--- src/rtl/cc_regwr_decoder_if.sv ---
// Issue/commit handshake and register-bank drive bundle for cc_regwr_decoder.
interface cc_regwr_decoder_if #(
  parameter int unsigned DATAWIDTH_DECODER_SELECTION = 4,
  parameter int unsigned DATAWIDTH_DECODER_OUT       = 16
);

  logic                                   CC_REGWRDEC_IssueValid_In;
  logic [DATAWIDTH_DECODER_SELECTION-1:0] CC_REGWRDEC_IssueSel_InBUS;
  logic                                   CC_REGWRDEC_IssueAck_Out;
  logic                                   CC_REGWRDEC_IssueNack_Out;
  logic                                   CC_REGWRDEC_CommitValid_In;
  logic [DATAWIDTH_DECODER_SELECTION-1:0] CC_REGWRDEC_CommitSel_InBUS;
  logic                                   CC_REGWRDEC_Direct_In;
  logic                                   CC_REGWRDEC_Flush_In;
  logic                                   CC_REGWRDEC_ErrClr_In;
  logic [DATAWIDTH_DECODER_OUT-1:0]       CC_REGWRDEC_Load_OutBUS;
  logic [DATAWIDTH_DECODER_OUT-1:0]       CC_REGWRDEC_Busy_OutBUS;
  logic [1:0]                             CC_REGWRDEC_ErrCode_OutBUS;

  // Control unit side: issues reservations and commits.
  modport master (
    output CC_REGWRDEC_IssueValid_In,
    output CC_REGWRDEC_IssueSel_InBUS,
    input  CC_REGWRDEC_IssueAck_Out,
    input  CC_REGWRDEC_IssueNack_Out,
    output CC_REGWRDEC_CommitValid_In,
    output CC_REGWRDEC_CommitSel_InBUS,
    output CC_REGWRDEC_Direct_In,
    output CC_REGWRDEC_Flush_In,
    output CC_REGWRDEC_ErrClr_In,
    input  CC_REGWRDEC_Load_OutBUS,
    input  CC_REGWRDEC_Busy_OutBUS,
    input  CC_REGWRDEC_ErrCode_OutBUS
  );

  // Decoder side.
  modport slave (
    input  CC_REGWRDEC_IssueValid_In,
    input  CC_REGWRDEC_IssueSel_InBUS,
    output CC_REGWRDEC_IssueAck_Out,
    output CC_REGWRDEC_IssueNack_Out,
    input  CC_REGWRDEC_CommitValid_In,
    input  CC_REGWRDEC_CommitSel_InBUS,
    input  CC_REGWRDEC_Direct_In,
    input  CC_REGWRDEC_Flush_In,
    input  CC_REGWRDEC_ErrClr_In,
    output CC_REGWRDEC_Load_OutBUS,
    output CC_REGWRDEC_Busy_OutBUS,
    output CC_REGWRDEC_ErrCode_OutBUS
  );

endinterface

--- src/rtl/cc_regwr_decoder.sv ---
// Register-file write-select decoder with a per-register write scoreboard.
// Issue reserves a destination, commit fires one registered load strobe.
module cc_regwr_decoder #(
  parameter int unsigned                     DATAWIDTH_DECODER_SELECTION = 4,
  parameter int unsigned                     DATAWIDTH_DECODER_OUT       = 16,
  parameter int unsigned                     NUM_REGS                    = 14,
  parameter logic [DATAWIDTH_DECODER_OUT-1:0] PROTECT_MASK               = 16'h0001,
  parameter bit                              ACTIVE_LOW                  = 1'b1
) (
  input  logic               CC_REGWRDEC_CLOCK_50,
  input  logic               CC_REGWRDEC_RESET_InHigh,
  cc_regwr_decoder_if.slave  bus
);

  localparam int unsigned SEL_W = DATAWIDTH_DECODER_SELECTION;
  localparam int unsigned OUT_W = DATAWIDTH_DECODER_OUT;

  localparam logic [OUT_W-1:0] LOAD_IDLE = ACTIVE_LOW ? {OUT_W{1'b1}} : {OUT_W{1'b0}};

  localparam logic [1:0] ERR_NONE  = 2'b00;
  localparam logic [1:0] ERR_RANGE = 2'b01;
  localparam logic [1:0] ERR_PROT  = 2'b10;
  localparam logic [1:0] ERR_HAZ   = 2'b11;

  // One-hot decode; selects beyond the load-line count decode to zero.
  function automatic logic [OUT_W-1:0] sel_onehot(input logic [SEL_W-1:0] sel);
    logic [OUT_W-1:0] v;
    v = '0;
    for (int unsigned i = 0; i < OUT_W; i++) begin
      if (SEL_W'(i) == sel) v[i] = 1'b1;
    end
    return v;
  endfunction

  logic             clk;
  logic             rst;
  assign clk = CC_REGWRDEC_CLOCK_50;
  assign rst = CC_REGWRDEC_RESET_InHigh;

  logic [OUT_W-1:0] r_busy;
  logic [OUT_W-1:0] r_load;
  logic             r_ack;
  logic             r_nack;
  logic [1:0]       r_err;

  logic [OUT_W-1:0] w_iss_oh;
  logic             w_iss_oor;
  logic             w_iss_prot;
  logic             w_iss_busy;
  logic             w_iss_ok;
  logic [1:0]       w_iss_err;

  logic [OUT_W-1:0] w_cmt_oh;
  logic             w_cmt_oor;
  logic             w_cmt_prot;
  logic             w_cmt_busy;
  logic             w_cmt_ok;
  logic [1:0]       w_cmt_err;

  logic [OUT_W-1:0] w_busy_nxt;
  logic [1:0]       w_new_err;

  // Issue-side legality and reject cause, checked against pre-edge Busy.
  always_comb begin
    w_iss_oh   = sel_onehot(bus.CC_REGWRDEC_IssueSel_InBUS);
    w_iss_oor  = 32'(bus.CC_REGWRDEC_IssueSel_InBUS) >= NUM_REGS;
    w_iss_prot = |(PROTECT_MASK & w_iss_oh);
    w_iss_busy = |(r_busy & w_iss_oh);
    w_iss_ok   = 1'b0;
    w_iss_err  = ERR_NONE;
    if (bus.CC_REGWRDEC_IssueValid_In) begin
      if (w_iss_oor)       w_iss_err = ERR_RANGE;
      else if (w_iss_prot) w_iss_err = ERR_PROT;
      else if (w_iss_busy) w_iss_err = ERR_HAZ;
      else                 w_iss_ok  = 1'b1;
    end
  end

  // Commit-side legality; Direct skips the reservation requirement.
  always_comb begin
    w_cmt_oh   = sel_onehot(bus.CC_REGWRDEC_CommitSel_InBUS);
    w_cmt_oor  = 32'(bus.CC_REGWRDEC_CommitSel_InBUS) >= NUM_REGS;
    w_cmt_prot = |(PROTECT_MASK & w_cmt_oh);
    w_cmt_busy = |(r_busy & w_cmt_oh);
    w_cmt_ok   = 1'b0;
    w_cmt_err  = ERR_NONE;
    if (bus.CC_REGWRDEC_CommitValid_In) begin
      if (w_cmt_oor)                                        w_cmt_err = ERR_RANGE;
      else if (w_cmt_prot)                                  w_cmt_err = ERR_PROT;
      else if (!bus.CC_REGWRDEC_Direct_In && !w_cmt_busy)   w_cmt_err = ERR_HAZ;
      else                                                  w_cmt_ok  = 1'b1;
    end
  end

  // Scoreboard update: flush, then commit release, then issue reservation wins.
  always_comb begin
    w_busy_nxt = bus.CC_REGWRDEC_Flush_In ? '0 : r_busy;
    if (w_cmt_ok) w_busy_nxt = w_busy_nxt & ~w_cmt_oh;
    if (w_iss_ok) w_busy_nxt = w_busy_nxt | w_iss_oh;
    w_new_err = (w_iss_err != ERR_NONE) ? w_iss_err : w_cmt_err;
  end

  // Registered outputs: scoreboard, strobes, handshake pulses, sticky error.
  always_ff @(posedge clk or posedge rst) begin
    if (rst) begin
      r_busy <= '0;
      r_load <= LOAD_IDLE;
      r_ack  <= 1'b0;
      r_nack <= 1'b0;
      r_err  <= ERR_NONE;
    end else begin
      r_busy <= w_busy_nxt;
      r_load <= w_cmt_ok ? (LOAD_IDLE ^ w_cmt_oh) : LOAD_IDLE;
      r_ack  <= w_iss_ok;
      r_nack <= bus.CC_REGWRDEC_IssueValid_In && !w_iss_ok;
      if ((w_new_err != ERR_NONE) && ((r_err == ERR_NONE) || bus.CC_REGWRDEC_ErrClr_In))
        r_err <= w_new_err;
      else if (bus.CC_REGWRDEC_ErrClr_In)
        r_err <= ERR_NONE;
    end
  end

  assign bus.CC_REGWRDEC_Load_OutBUS    = r_load;
  assign bus.CC_REGWRDEC_Busy_OutBUS    = r_busy;
  assign bus.CC_REGWRDEC_IssueAck_Out   = r_ack;
  assign bus.CC_REGWRDEC_IssueNack_Out  = r_nack;
  assign bus.CC_REGWRDEC_ErrCode_OutBUS = r_err;

endmodule

--- src/flat_wrapper.sv ---
// flat-port wrapper written by rule: the top's interface ports become plain ports
module cc_regwr_decoder_flat 
#(
  parameter int unsigned                     DATAWIDTH_DECODER_SELECTION = 4,
  parameter int unsigned                     DATAWIDTH_DECODER_OUT       = 16,
  parameter int unsigned                     NUM_REGS                    = 14,
  parameter logic [DATAWIDTH_DECODER_OUT-1:0] PROTECT_MASK               = 16'h0001,
  parameter bit                              ACTIVE_LOW                  = 1'b1
)
  (CC_REGWRDEC_CLOCK_50, CC_REGWRDEC_RESET_InHigh, bus_CC_REGWRDEC_IssueValid_In, bus_CC_REGWRDEC_IssueSel_InBUS, bus_CC_REGWRDEC_IssueAck_Out, bus_CC_REGWRDEC_IssueNack_Out, bus_CC_REGWRDEC_CommitValid_In, bus_CC_REGWRDEC_CommitSel_InBUS, bus_CC_REGWRDEC_Direct_In, bus_CC_REGWRDEC_Flush_In, bus_CC_REGWRDEC_ErrClr_In, bus_CC_REGWRDEC_Load_OutBUS, bus_CC_REGWRDEC_Busy_OutBUS, bus_CC_REGWRDEC_ErrCode_OutBUS);
  cc_regwr_decoder_if #(.DATAWIDTH_DECODER_SELECTION(DATAWIDTH_DECODER_SELECTION), .DATAWIDTH_DECODER_OUT(DATAWIDTH_DECODER_OUT)) bus_i ();
  input  logic CC_REGWRDEC_CLOCK_50;
  input  logic CC_REGWRDEC_RESET_InHigh;
  input wire logic [$bits(bus_i.CC_REGWRDEC_IssueValid_In)-1:0] bus_CC_REGWRDEC_IssueValid_In;
  input wire logic [$bits(bus_i.CC_REGWRDEC_IssueSel_InBUS)-1:0] bus_CC_REGWRDEC_IssueSel_InBUS;
  output wire logic [$bits(bus_i.CC_REGWRDEC_IssueAck_Out)-1:0] bus_CC_REGWRDEC_IssueAck_Out;
  output wire logic [$bits(bus_i.CC_REGWRDEC_IssueNack_Out)-1:0] bus_CC_REGWRDEC_IssueNack_Out;
  input wire logic [$bits(bus_i.CC_REGWRDEC_CommitValid_In)-1:0] bus_CC_REGWRDEC_CommitValid_In;
  input wire logic [$bits(bus_i.CC_REGWRDEC_CommitSel_InBUS)-1:0] bus_CC_REGWRDEC_CommitSel_InBUS;
  input wire logic [$bits(bus_i.CC_REGWRDEC_Direct_In)-1:0] bus_CC_REGWRDEC_Direct_In;
  input wire logic [$bits(bus_i.CC_REGWRDEC_Flush_In)-1:0] bus_CC_REGWRDEC_Flush_In;
  input wire logic [$bits(bus_i.CC_REGWRDEC_ErrClr_In)-1:0] bus_CC_REGWRDEC_ErrClr_In;
  output wire logic [$bits(bus_i.CC_REGWRDEC_Load_OutBUS)-1:0] bus_CC_REGWRDEC_Load_OutBUS;
  output wire logic [$bits(bus_i.CC_REGWRDEC_Busy_OutBUS)-1:0] bus_CC_REGWRDEC_Busy_OutBUS;
  output wire logic [$bits(bus_i.CC_REGWRDEC_ErrCode_OutBUS)-1:0] bus_CC_REGWRDEC_ErrCode_OutBUS;
  assign bus_i.CC_REGWRDEC_IssueValid_In = bus_CC_REGWRDEC_IssueValid_In;
  assign bus_i.CC_REGWRDEC_IssueSel_InBUS = bus_CC_REGWRDEC_IssueSel_InBUS;
  assign bus_CC_REGWRDEC_IssueAck_Out = bus_i.CC_REGWRDEC_IssueAck_Out;
  assign bus_CC_REGWRDEC_IssueNack_Out = bus_i.CC_REGWRDEC_IssueNack_Out;
  assign bus_i.CC_REGWRDEC_CommitValid_In = bus_CC_REGWRDEC_CommitValid_In;
  assign bus_i.CC_REGWRDEC_CommitSel_InBUS = bus_CC_REGWRDEC_CommitSel_InBUS;
  assign bus_i.CC_REGWRDEC_Direct_In = bus_CC_REGWRDEC_Direct_In;
  assign bus_i.CC_REGWRDEC_Flush_In = bus_CC_REGWRDEC_Flush_In;
  assign bus_i.CC_REGWRDEC_ErrClr_In = bus_CC_REGWRDEC_ErrClr_In;
  assign bus_CC_REGWRDEC_Load_OutBUS = bus_i.CC_REGWRDEC_Load_OutBUS;
  assign bus_CC_REGWRDEC_Busy_OutBUS = bus_i.CC_REGWRDEC_Busy_OutBUS;
  assign bus_CC_REGWRDEC_ErrCode_OutBUS = bus_i.CC_REGWRDEC_ErrCode_OutBUS;
  cc_regwr_decoder #(.DATAWIDTH_DECODER_SELECTION(DATAWIDTH_DECODER_SELECTION), .DATAWIDTH_DECODER_OUT(DATAWIDTH_DECODER_OUT), .NUM_REGS(NUM_REGS), .PROTECT_MASK(PROTECT_MASK), .ACTIVE_LOW(ACTIVE_LOW)) u_core (.CC_REGWRDEC_CLOCK_50(CC_REGWRDEC_CLOCK_50), .CC_REGWRDEC_RESET_InHigh(CC_REGWRDEC_RESET_InHigh), .bus(bus_i));
endmodule
--- config.mk ---
export PLATFORM = asap7
export DESIGN_NAME = cc_regwr_decoder_flat
export DESIGN_NICKNAME = d
export VERILOG_FILES = /design/src/rtl/cc_regwr_decoder_if.sv /design/src/rtl/cc_regwr_decoder.sv /design/src/flat_wrapper.sv
export SDC_FILE = /design/constraint.sdc
export NUM_CORES = 1
export LEC_CHECK = 0
export BUFFER_PORTS_ARGS = -buffer_cell BUFx2_ASAP7_75t_R
export CORE_ASPECT_RATIO = 1.1
export CORE_MARGIN = 1.5
export CORE_UTILIZATION = 51
export CORNER = TC
export CTS_BUF_LIST = BUFx2_ASAP7_75t_R BUFx4_ASAP7_75t_R BUFx8_ASAP7_75t_R
export CTS_CLUSTER_DIAMETER = 30
export CTS_CLUSTER_SIZE = 24
export DETAILED_ROUTE_END_ITERATION = 8
export GPL_TIMING_DRIVEN = 1
export PLACE_DENSITY = 0.79
export SETUP_SLACK_MARGIN = 15.0
export SKIP_LAST_GASP = 1
export SYNTH_ARGS = -nofsm -noshare
export SYNTH_HDL_FRONTEND = slang
export SYNTH_SLANG_ARGS = --single-unit
--- constraint.sdc ---
# times in ps, capacitances in fF
create_clock -name CC_REGWRDEC_CLOCK_50 -period 300 [get_ports CC_REGWRDEC_CLOCK_50]
set_input_delay 60 -clock CC_REGWRDEC_CLOCK_50 [delete_from_list [all_inputs] [get_ports CC_REGWRDEC_CLOCK_50]]
set_output_delay 60 -clock CC_REGWRDEC_CLOCK_50 [all_outputs]
set_load 1 [all_outputs]
==> metrics.txt, run 1 <==
final setup TNS=-82.3 ps; Via density=6.58; simple logic cell fraction of the synthesized area=0.263; final setup violation count=14; CP max FO=7; CTS root buf=BUFx2; grt M4 use=0.0247; worst setup path class=flip-flop to flip-flop; Final Critical Period=between 300 and 400 ps; Worst EP required=349 ps; final hold violations=0; Synth area leaders=DFFASRHQNx1, INVx1, AO33x2, OR3x1, NAND2x1; flop2flop setup slack=-8 ps; Die Area=110 µm²; total grt overflow=0; Final Cycle Share=1.03; share of layout cells above drive strength 1=0.445; Detailed Route WL=between 700 and 800 µm; Arr. time, crit path=357 ps; CTS max path bufs=2; pins over their slew limit=0; Initial DRT Pass Iterations=4; GPL Wtd Cong=0.505; Max Clk Rate=between 3000 and 4000 MHz; cell taking the most area after synthesis=DFFASRHQNx1; Final nets=approximately 350; M2 Use GR=0.166; Leak=31.2 nW; #FFs+latches synth=33; synth cell count leaders=INVx1, DFFASRHQNx1, BUFx2, OR3x1, AO33x2; Post-DP Area=approximately 37 µm²; Hold Path Class=input pin to flip-flop; Primary FF master, synth=DFFASRHQNx1; first-pass GRT wire length=around 1.1 mm; clock tree from TritonCTS=done; Setup Skew=5.28 ps; die width=10.1 µm; Tightest Pin Transition=113 ps; failing checks=negative setup slack; routed wl M4=a little under 90 µm; non-filler instance count after layout=391; adder-cell share of the synthesized area=0; M3 wire length=373 µm; number of global-route vias before repair=2,279; area grow syn2layout=34.9%; final instance area=38.5 µm²; DRT M2 WL=220 µm; Starting Density=0.533; GRT Overall Usage=0.0783; Worst setup SP type=flip-flop; most frequent cell after synthesis=INVx1; clock slew at reported path FFs=37 ps; setup slack after layout=-7.96 ps; via count=~2.6k; area share of the largest cell type after synthesis=0.439; Wirelength per Cell=1.82 µm; Seq/Total Area, Yosys=0.439; Post-Syn Instances=220; Critical Path Sink Type=flip-flop; largest net degree at the start of global routing=34; post-synthesis async set-or-reset flop share=1.00; Yosys cell types=29; Die H=about 11 µm; placed cell count=379; RSZ-0062 raised after global routing=true; Synth warnings=1; Port-buffer cells=47; Avg Inst Size Synth=between 0.1 and 0.15 µm²; WHS Path Cells=2; Netlist Area Pre-Place=28.5 µm²; DRC Markers=0; Max-slew headroom=0.647; clock sinks=33; xor-xnor portion of the synthesized cell area=0; CTS buffer count=5; peak supply drop=about 2000 µV; status=finished with violations; GRT M3 Usage=0.163; Initial DRC Count=just under 70; main combinational cell family by area after synthesis=simple AND/OR/NAND/NOR gates; worst skew pair latency=54 ps; DP HPWL=572 µm; core area=53.5 µm²; GRT busiest layer=M2; post-synthesis compound-gate area fraction=0.168; # fillers=311; Rows=28; num ports=51; Final ANT Viol Nets=0; pwr/cell area=6230 nW/µm²; Worst Reg-to-Reg Cells=7; max_cap viols=0; H-tree levels=2; ant diodes=0
## area by class of cell
| class | count | area (µm²) | area share |
|---|---|---|---|
| Clock buffer | 5 | 0.365 | 0.00948 |
| Clock inverter | 3 | 0.262 | 0.00682 |
| Inverter | 49 | 2.22 | 0.0576 |
| Multi-Input combinational cell | 120 | 12.6 | 0.327 |
| Sequential cell | 33 | 12.5 | 0.325 |
| Tap cell | 56 | 1.63 | 0.0425 |
| Tie cell | 36 | 1.57 | 0.0409 |
| Timing Repair Buffer | 89 | 7.33 | 0.191 |
## metal layers
layer | share of wire | vias to the layer above
M7 | 0 | -
M6 | 0 | 0
M5 | 0.042 | 0
M4 | 0.12 | 41
M3 | 0.52 | 249
M2 | 0.31 | 1326
M1 | - | 955
## cell usage in the layout (no fill, tap or decap), types with 2 or more instances in the layout
cell type / synthesis / layout
AND2x2: 11 / 11
AND3x1: 4 / 4
AND4x1: 3 / 2
AO21x1: 11 / 11
AO21x2: 1 / 2
AO33x2: 14 / 14
BUFx2: 15 / 52
BUFx3: 0 / 38
BUFx6f: 2 / 4
DFFASRHQNx1: 33 / 33
INVx1: 48 / 47
INVx5: 0 / 2
NAND2x1: 13 / 13
NOR2x1: 8 / 8
OA211x2: 3 / 3
OA21x2: 5 / 5
OR2x2: 2 / 2
OR3x1: 15 / 15
OR4x1: 9 / 9
OR4x2: 9 / 9
OR5x1: 3 / 3
TIEHIx1: 1 / 36
## timing repair
action,CTS,global route
resized for setup,2,0
pin swaps,18,6
endpoints found under the setup margin,15,17
hold buffers,0,0
gates cloned,1,0
setup buffers,2,2
## power breakdown
part / internal [W] / switching [W] / leakage [nW]
Sequential: 0.0000971 / 0.00000303 / 5.66
Clock: 0.0000221 / 0.0000505 / 0.648
Combinational: 0.0000304 / 0.0000364 / 24.9
## kinds of logic after synthesis
kind of cell | after synthesis
other | 1
buffers and inverters | 67
AO/OA/AOI/OAI | 40
flip-flops | 33
AND/OR/NAND/NOR | 79
## worst max-delay path, cell delays in order (launching register included)
cell and delay, ps:
DFFASRHQNx1 69, OR3x1 32, OA21x2 17, OA211x2 30, OA22x2 29, AO21x2 34, OR4x2 50, AO33x2 41
## flip-flops by register name (all words and copies together), names as in the netlist
register                               count
u_core.bus.CC_REGWRDEC_Busy_OutBUS        16
u_core.bus.CC_REGWRDEC_ErrCode_OutBUS      2
u_core.bus.CC_REGWRDEC_IssueAck_Out        1
u_core.bus.CC_REGWRDEC_Load_OutBUS        13
u_core.bus.CC_REGWRDEC_IssueNack_Out       1
## worst paths after layout
| path | from | end |
|---|---|---|
| worst max-delay path | u_core.bus.CC_REGWRDEC_Busy_OutBUS[4]$_DFF_PP0_ | u_core.bus.CC_REGWRDEC_Busy_OutBUS[1]$_DFF_PP0_ |
| worst min-delay path | bus_CC_REGWRDEC_Flush_In | u_core.bus.CC_REGWRDEC_Busy_OutBUS[14]$_DFF_PP0_ |
| worst max register to register | u_core.bus.CC_REGWRDEC_Busy_OutBUS[4]$_DFF_PP0_ | u_core.bus.CC_REGWRDEC_Busy_OutBUS[1]$_DFF_PP0_ |
| worst min register to register | u_core.bus.CC_REGWRDEC_Busy_OutBUS[14]$_DFF_PP0_ | u_core.bus.CC_REGWRDEC_Busy_OutBUS[14]$_DFF_PP0_ |
| max in group asynchronous | CC_REGWRDEC_RESET_InHigh | u_core.bus.CC_REGWRDEC_Load_OutBUS[2]$_DFF_PP1_ |
| min in group asynchronous | CC_REGWRDEC_RESET_InHigh | u_core.bus.CC_REGWRDEC_Busy_OutBUS[8]$_DFF_PP0_ |
## per-stage QoR
stage	setup slack (ps)	utilization	hold WS (ps)	power [W]
6_report	-7.96	0.719	13.4	0.000240
5_1_grt	-12.0	0.719	12.7	0.000247
4_1_cts	-5.48	0.718	13.3	0.000239
3_5_place_dp	-51.2	0.697	76.9	0.000169
3_3_place_gp	-48.7	0.697	75.6	0.000168
2_1_floorplan	-25.0	-	55.3	0.000147
Power figures use the tool's default switching activity.
==> run 2: changes to the inputs <==
- CAP_MARGIN: default -> 20
- CORE_MARGIN: 1.5 -> 1
==> metrics.txt, run 2 (synthesis results as in run 1) <==
Port-buffer cells=47; CTS max path bufs=2; core area=53.5 µm²; worst setup path class=flip-flop to flip-flop; GPL Wtd Cong=0.520; clock sinks=33; status=finished with violations; CTS root buf=BUFx2; ant diodes=0; peak supply drop=1710 µV; commonest non-fill, non-tap cell in the layout=BUFx2; Rows=28; WHS=15.3 ps; Max-slew headroom=0.647; Worst path slowest cell=DFFASRHQNx1; Setup Skew=about 5.5 ps; H-tree levels=2; flop2flop setup slack=-10 ps; Starting Density=0.533; number of global-route vias before repair=2,405; Critical Path Sink Type=flip-flop; Initial DRT Pass Iterations=4; Die Area=89.8 µm²; via count=2,633; Final Cycle Share=1.03; pwr/cell area=6520 nW/µm²; Initial DRC Count=32; crit path cell chain=AND2x2, AO21x1, OA33x2, AND5x2, AO21x2, OR4x2, AO33x2; Worst EP required=between 300 and 400 ps; Hold Path Class=input pin to flip-flop; Final ANT Viol Nets=0; max_cap viols=0; die width=approximately 9.1 µm; area grow syn2layout=35.8%; GRT Overall Usage=0.0997; share of layout cells above drive strength 1=0.446; Via density=6.72; Max Clk Rate=3230 MHz; CP max FO=7; crit-path max cell delay=69 ps; # fillers=just under 300; DRC Markers=0; CTS buffer count=5; final hold violations=0; DP HPWL=560 µm; Wirelength per Cell=around 1.9 µm; most frequent cells in the layout=BUFx2, INVx1, BUFx3; Arr. time, crit path=358 ps; final setup violation count=14; setup slack after layout=-9.61 ps; worst skew pair latency=53 ps; clock tree from TritonCTS=done; final setup TNS=-99.0 ps; total grt overflow=0; num ports=51; Worst setup SP type=flip-flop; Hold-fix buffers, CTS=0; placed cell count=380; RSZ-0062 raised after global routing=true; Final nets=350; Die H=9.84 µm; WP buf/inv=0; first-pass GRT wire length=around 1.1 mm; max FFs per register=16; largest net degree at the start of global routing=34; CP top delay family=compound AO/OA/AOI/OAI gates; pins over their slew limit=0; Final Critical Period=310 ps; Detailed Route WL=728 µm; Tightest Pin Transition=roughly 110 ps; Leak=31.6 nW; non-filler instance count after layout=392; clock slew at reported path FFs=33 ps; failing checks=negative setup slack
[run 2: worst paths after layout]
kind                                                             startpoint                                               end  cells after the start
max in group asynchronous                          CC_REGWRDEC_RESET_InHigh   u_core.bus.CC_REGWRDEC_Load_OutBUS[1]$_DFF_PP1_                      3
hold reg to reg            u_core.bus.CC_REGWRDEC_Busy_OutBUS[14]$_DFF_PP0_  u_core.bus.CC_REGWRDEC_Busy_OutBUS[14]$_DFF_PP0_                      2
setup / recovery            u_core.bus.CC_REGWRDEC_Busy_OutBUS[1]$_DFF_PP0_  u_core.bus.CC_REGWRDEC_Busy_OutBUS[10]$_DFF_PP0_                      7
min in group asynchronous                          CC_REGWRDEC_RESET_InHigh  u_core.bus.CC_REGWRDEC_Busy_OutBUS[12]$_DFF_PP0_                      3
hold / removal                                     bus_CC_REGWRDEC_Flush_In  u_core.bus.CC_REGWRDEC_Busy_OutBUS[14]$_DFF_PP0_                      2
setup reg to reg            u_core.bus.CC_REGWRDEC_Busy_OutBUS[1]$_DFF_PP0_  u_core.bus.CC_REGWRDEC_Busy_OutBUS[10]$_DFF_PP0_                      7
[run 2: final cells by class]
class / instances / area, µm² / share of cell area
Clock buffer: 7 / 0.714 / 0.0185
Clock inverter: 1 / 0.0583 / 0.00151
Inverter: 49 / 2.22 / 0.0573
Multi-Input combinational cell: 120 / 12.6 / 0.325
Sequential cell: 33 / 12.5 / 0.323
Tap cell: 56 / 1.63 / 0.0422
Tie cell: 36 / 1.57 / 0.0407
Timing Repair Buffer: 90 / 7.42 / 0.192
[run 2: per-layer routing]
layer / vias to the layer above / GRT usage / wire [µm]
M4: 41 / 0.0244 / 75
M2: 1386 / 0.199 / 232
M7: - / 0 / 0
M1: 957 / - / -
M6: 0 / 0 / 0
M5: 0 / 0.0376 / 32
M3: 249 / 0.221 / 387
[run 2: through the flow]
step	utilization	total power [W]	setup slack (ps)	instance area [µm²]
floorplan	-	0.000147	-25.0	30.3
global placement	0.699	0.000168	-47.0	37.4
detailed placement	0.699	0.000169	-53.9	37.4
CTS	0.724	0.000251	-6.10	38.7
global route	0.724	0.000259	-9.73	38.7
finish	0.724	0.000252	-9.61	38.7
[run 2: power by group]
| part | total (W) | internal (W) | switching [W] |
|---|---|---|---|
| sequential | 0.000101 | 0.0000973 | 0.00000318 |
| clock | 0.0000846 | 0.0000399 | 0.0000446 |
| combinational | 0.0000673 | 0.0000305 | 0.0000367 |
[run 2: repair_timing]
action / CTS / global route
endpoints found under the setup margin: 15 / 17
cloned: 1 / 0
pin swaps: 15 / 3
gates resized for setup: 2 / 0
setup buffers: 3 / 0
==> run 3: changes to the inputs <==
- PLACE_DENSITY: 0.79 -> 0.76
- clock period: 300 -> 390 ps (I/O delays scaled with it)
==> metrics.txt, run 3 (synthesis results as in run 1) <==
Leak=25.4 nW; status=finished, final reports clean; Critical Path Sink Type=flip-flop; Final ANT Viol Nets=0; hold endpoint=u_core.bus.CC_REGWRDEC_Busy_OutBUS[0]$_DFF_PP0_; clock slew at reported path FFs=35 ps; Starting Density=0.533; max_cap viols=0; total grt overflow=0; hold path start=bus_CC_REGWRDEC_Flush_In; GRT Overall Usage=0.0873; Max-slew headroom=0.642; Rows=28; Worst setup SP type=flip-flop; Die Area=about 90 µm²; Final Cycle Share=0.845; num ports=51; area grow syn2layout=22.5%; flop2flop setup slack=60 ps; critical path startpoint=u_core.bus.CC_REGWRDEC_Busy_OutBUS[1]$_DFF_PP0_; peak supply drop=1010 µV; ant diodes=0; worst setup path class=flip-flop to flip-flop; routed wl M4=57 µm; largest net degree at the start of global routing=34; Wirelength per Cell=1.82 µm; GPL Wtd Cong=about 0.52; final setup TNS=0 ps; Worst EP required=440 ps; post-CTS resize count=0; DRT M2 WL=234 µm; Setup Skew=approximately 5.3 ps; M3 wire length=322 µm; CTS buffer count=5; Worst Reg-to-Reg Cells=7; clock tree from TritonCTS=done; core area=53.5 µm²; die width=9.13 µm; final setup violation count=0; Detailed Route WL=647 µm; Initial DRT Pass Iterations=4; CP max FO=14; first-pass GRT wire length=approximately 1.0 mm; Final Critical Period=~330 ps; Final nets=~310; reg2reg start=u_core.bus.CC_REGWRDEC_Busy_OutBUS[1]$_DFF_PP0_; Max Clk Rate=3030 MHz; Port-buffer cells=47; worst r2r dst=u_core.bus.CC_REGWRDEC_Busy_OutBUS[8]$_DFF_PP0_; max FFs per register=16; pwr/cell area=approximately 5000 nW/µm²; RSZ-0062 raised after global routing=false; via count=approximately 2.4k; final hold violations=0; commonest non-fill, non-tap cell in the layout=BUFx2; CTS max path bufs=2; H-tree levels=2; Hold-fix buffers, CTS=0; DP HPWL=497 µm; share of layout cells above drive strength 1=0.370; clock sinks=33; DRC Markers=0; WHS=32.5 ps; worst skew pair latency=54 ps; Arr. time, crit path=around 380 ps; Hold Path Class=input pin to flip-flop; number of global-route vias before repair=2,076; pins over their slew limit=0; Die H=between 9 and 10 µm; Initial DRC Count=53; Via density=6.80; Tightest Pin Transition=115 ps; Design Power=0.000176 W; WHS Path Cells=2; CTS root buf=BUFx2; most frequent cells in the layout=BUFx2, INVx1, TIEHIx1; Setup Buffers After CTS=0
## run 3: changes by cell type in the layout (fill, tap and decap cells not counted), moves of 2 or more
cell / before / now
BUFx8: 2 / 0
INVx3: 0 / 2
BUFx6f: 4 / 0
INVx2: 2 / 0
BUFx3: 39 / 8
## run 3: area by class of cell
class                           instances  area, µm²
Inverter                               49       2.17
Multi-Input combinational cell        119       12.3
Sequential cell                        33       12.5
Timing Repair Buffer                   55       4.13
Tie cell                               36       1.57
Clock buffer                            5      0.365
Clock inverter                          3      0.262
Tap cell                               56       1.63
Fill cell                             313       18.6
## run 3: metal layers
| metal | up-vias | share of wire | track usage |
|---|---|---|---|
| M7 | - | 0 | 0 |
| M6 | 0 | 0 | 0 |
| M5 | 0 | 0.049 | 0.0362 |
| M4 | 43 | 0.088 | 0.0213 |
| M3 | 201 | 0.50 | 0.172 |
| M2 | 1293 | 0.36 | 0.197 |
| M1 | 883 | - | - |
## run 3: critical path, cell delays in order, from the launching register on
cell and delay [ps]:
DFFASRHQNx1 71, AND2x2 28, AO21x1 22, OA33x2 37, AND5x1 29, AO21x2 41, OR5x1 56, AO33x2 42
## run 3: where the power goes
part	total, W	internal (W)	switching, W
clock network	0.0000554	0.0000170	0.0000384
registers	0.0000774	0.0000747	0.00000267
logic	0.0000427	0.0000170	0.0000257
total	0.000176	0.000109	0.0000668
## run 3: worst max path at each step
| stage | to | cells after the start | slack [ps] |
|---|---|---|---|
| floorplan | u_core.bus.CC_REGWRDEC_Busy_OutBUS[7]$_DFF_PP0_ | 9 | 42 |
| global placement | u_core.bus.CC_REGWRDEC_Busy_OutBUS[8]$_DFF_PP0_ | 8 | 15 |
| detailed placement | u_core.bus.CC_REGWRDEC_Busy_OutBUS[8]$_DFF_PP0_ | 8 | 12 |
| CTS | u_core.bus.CC_REGWRDEC_Busy_OutBUS[8]$_DFF_PP0_ | 7 | 62 |
| global route | u_core.bus.CC_REGWRDEC_Busy_OutBUS[12]$_DFF_PP0_ | 7 | 53 |
| finish | u_core.bus.CC_REGWRDEC_Busy_OutBUS[8]$_DFF_PP0_ | 7 | 60 |
## run 3: stage by stage
| stage | util | setup slack [ps] | std cells | instance area (µm²) |
|---|---|---|---|---|
| 2_1_floorplan | - | 42.4 | 255 | 30.0 |
| 6_report | 0.653 | 60.4 | 356 | 34.9 |
| 3_3_place_gp | 0.641 | 14.9 | 348 | 34.3 |
| 4_1_cts | 0.653 | 61.8 | 356 | 34.9 |
| 5_1_grt | 0.653 | 53.3 | 356 | 34.9 |
| 3_5_place_dp | 0.641 | 11.7 | 348 | 34.3 |
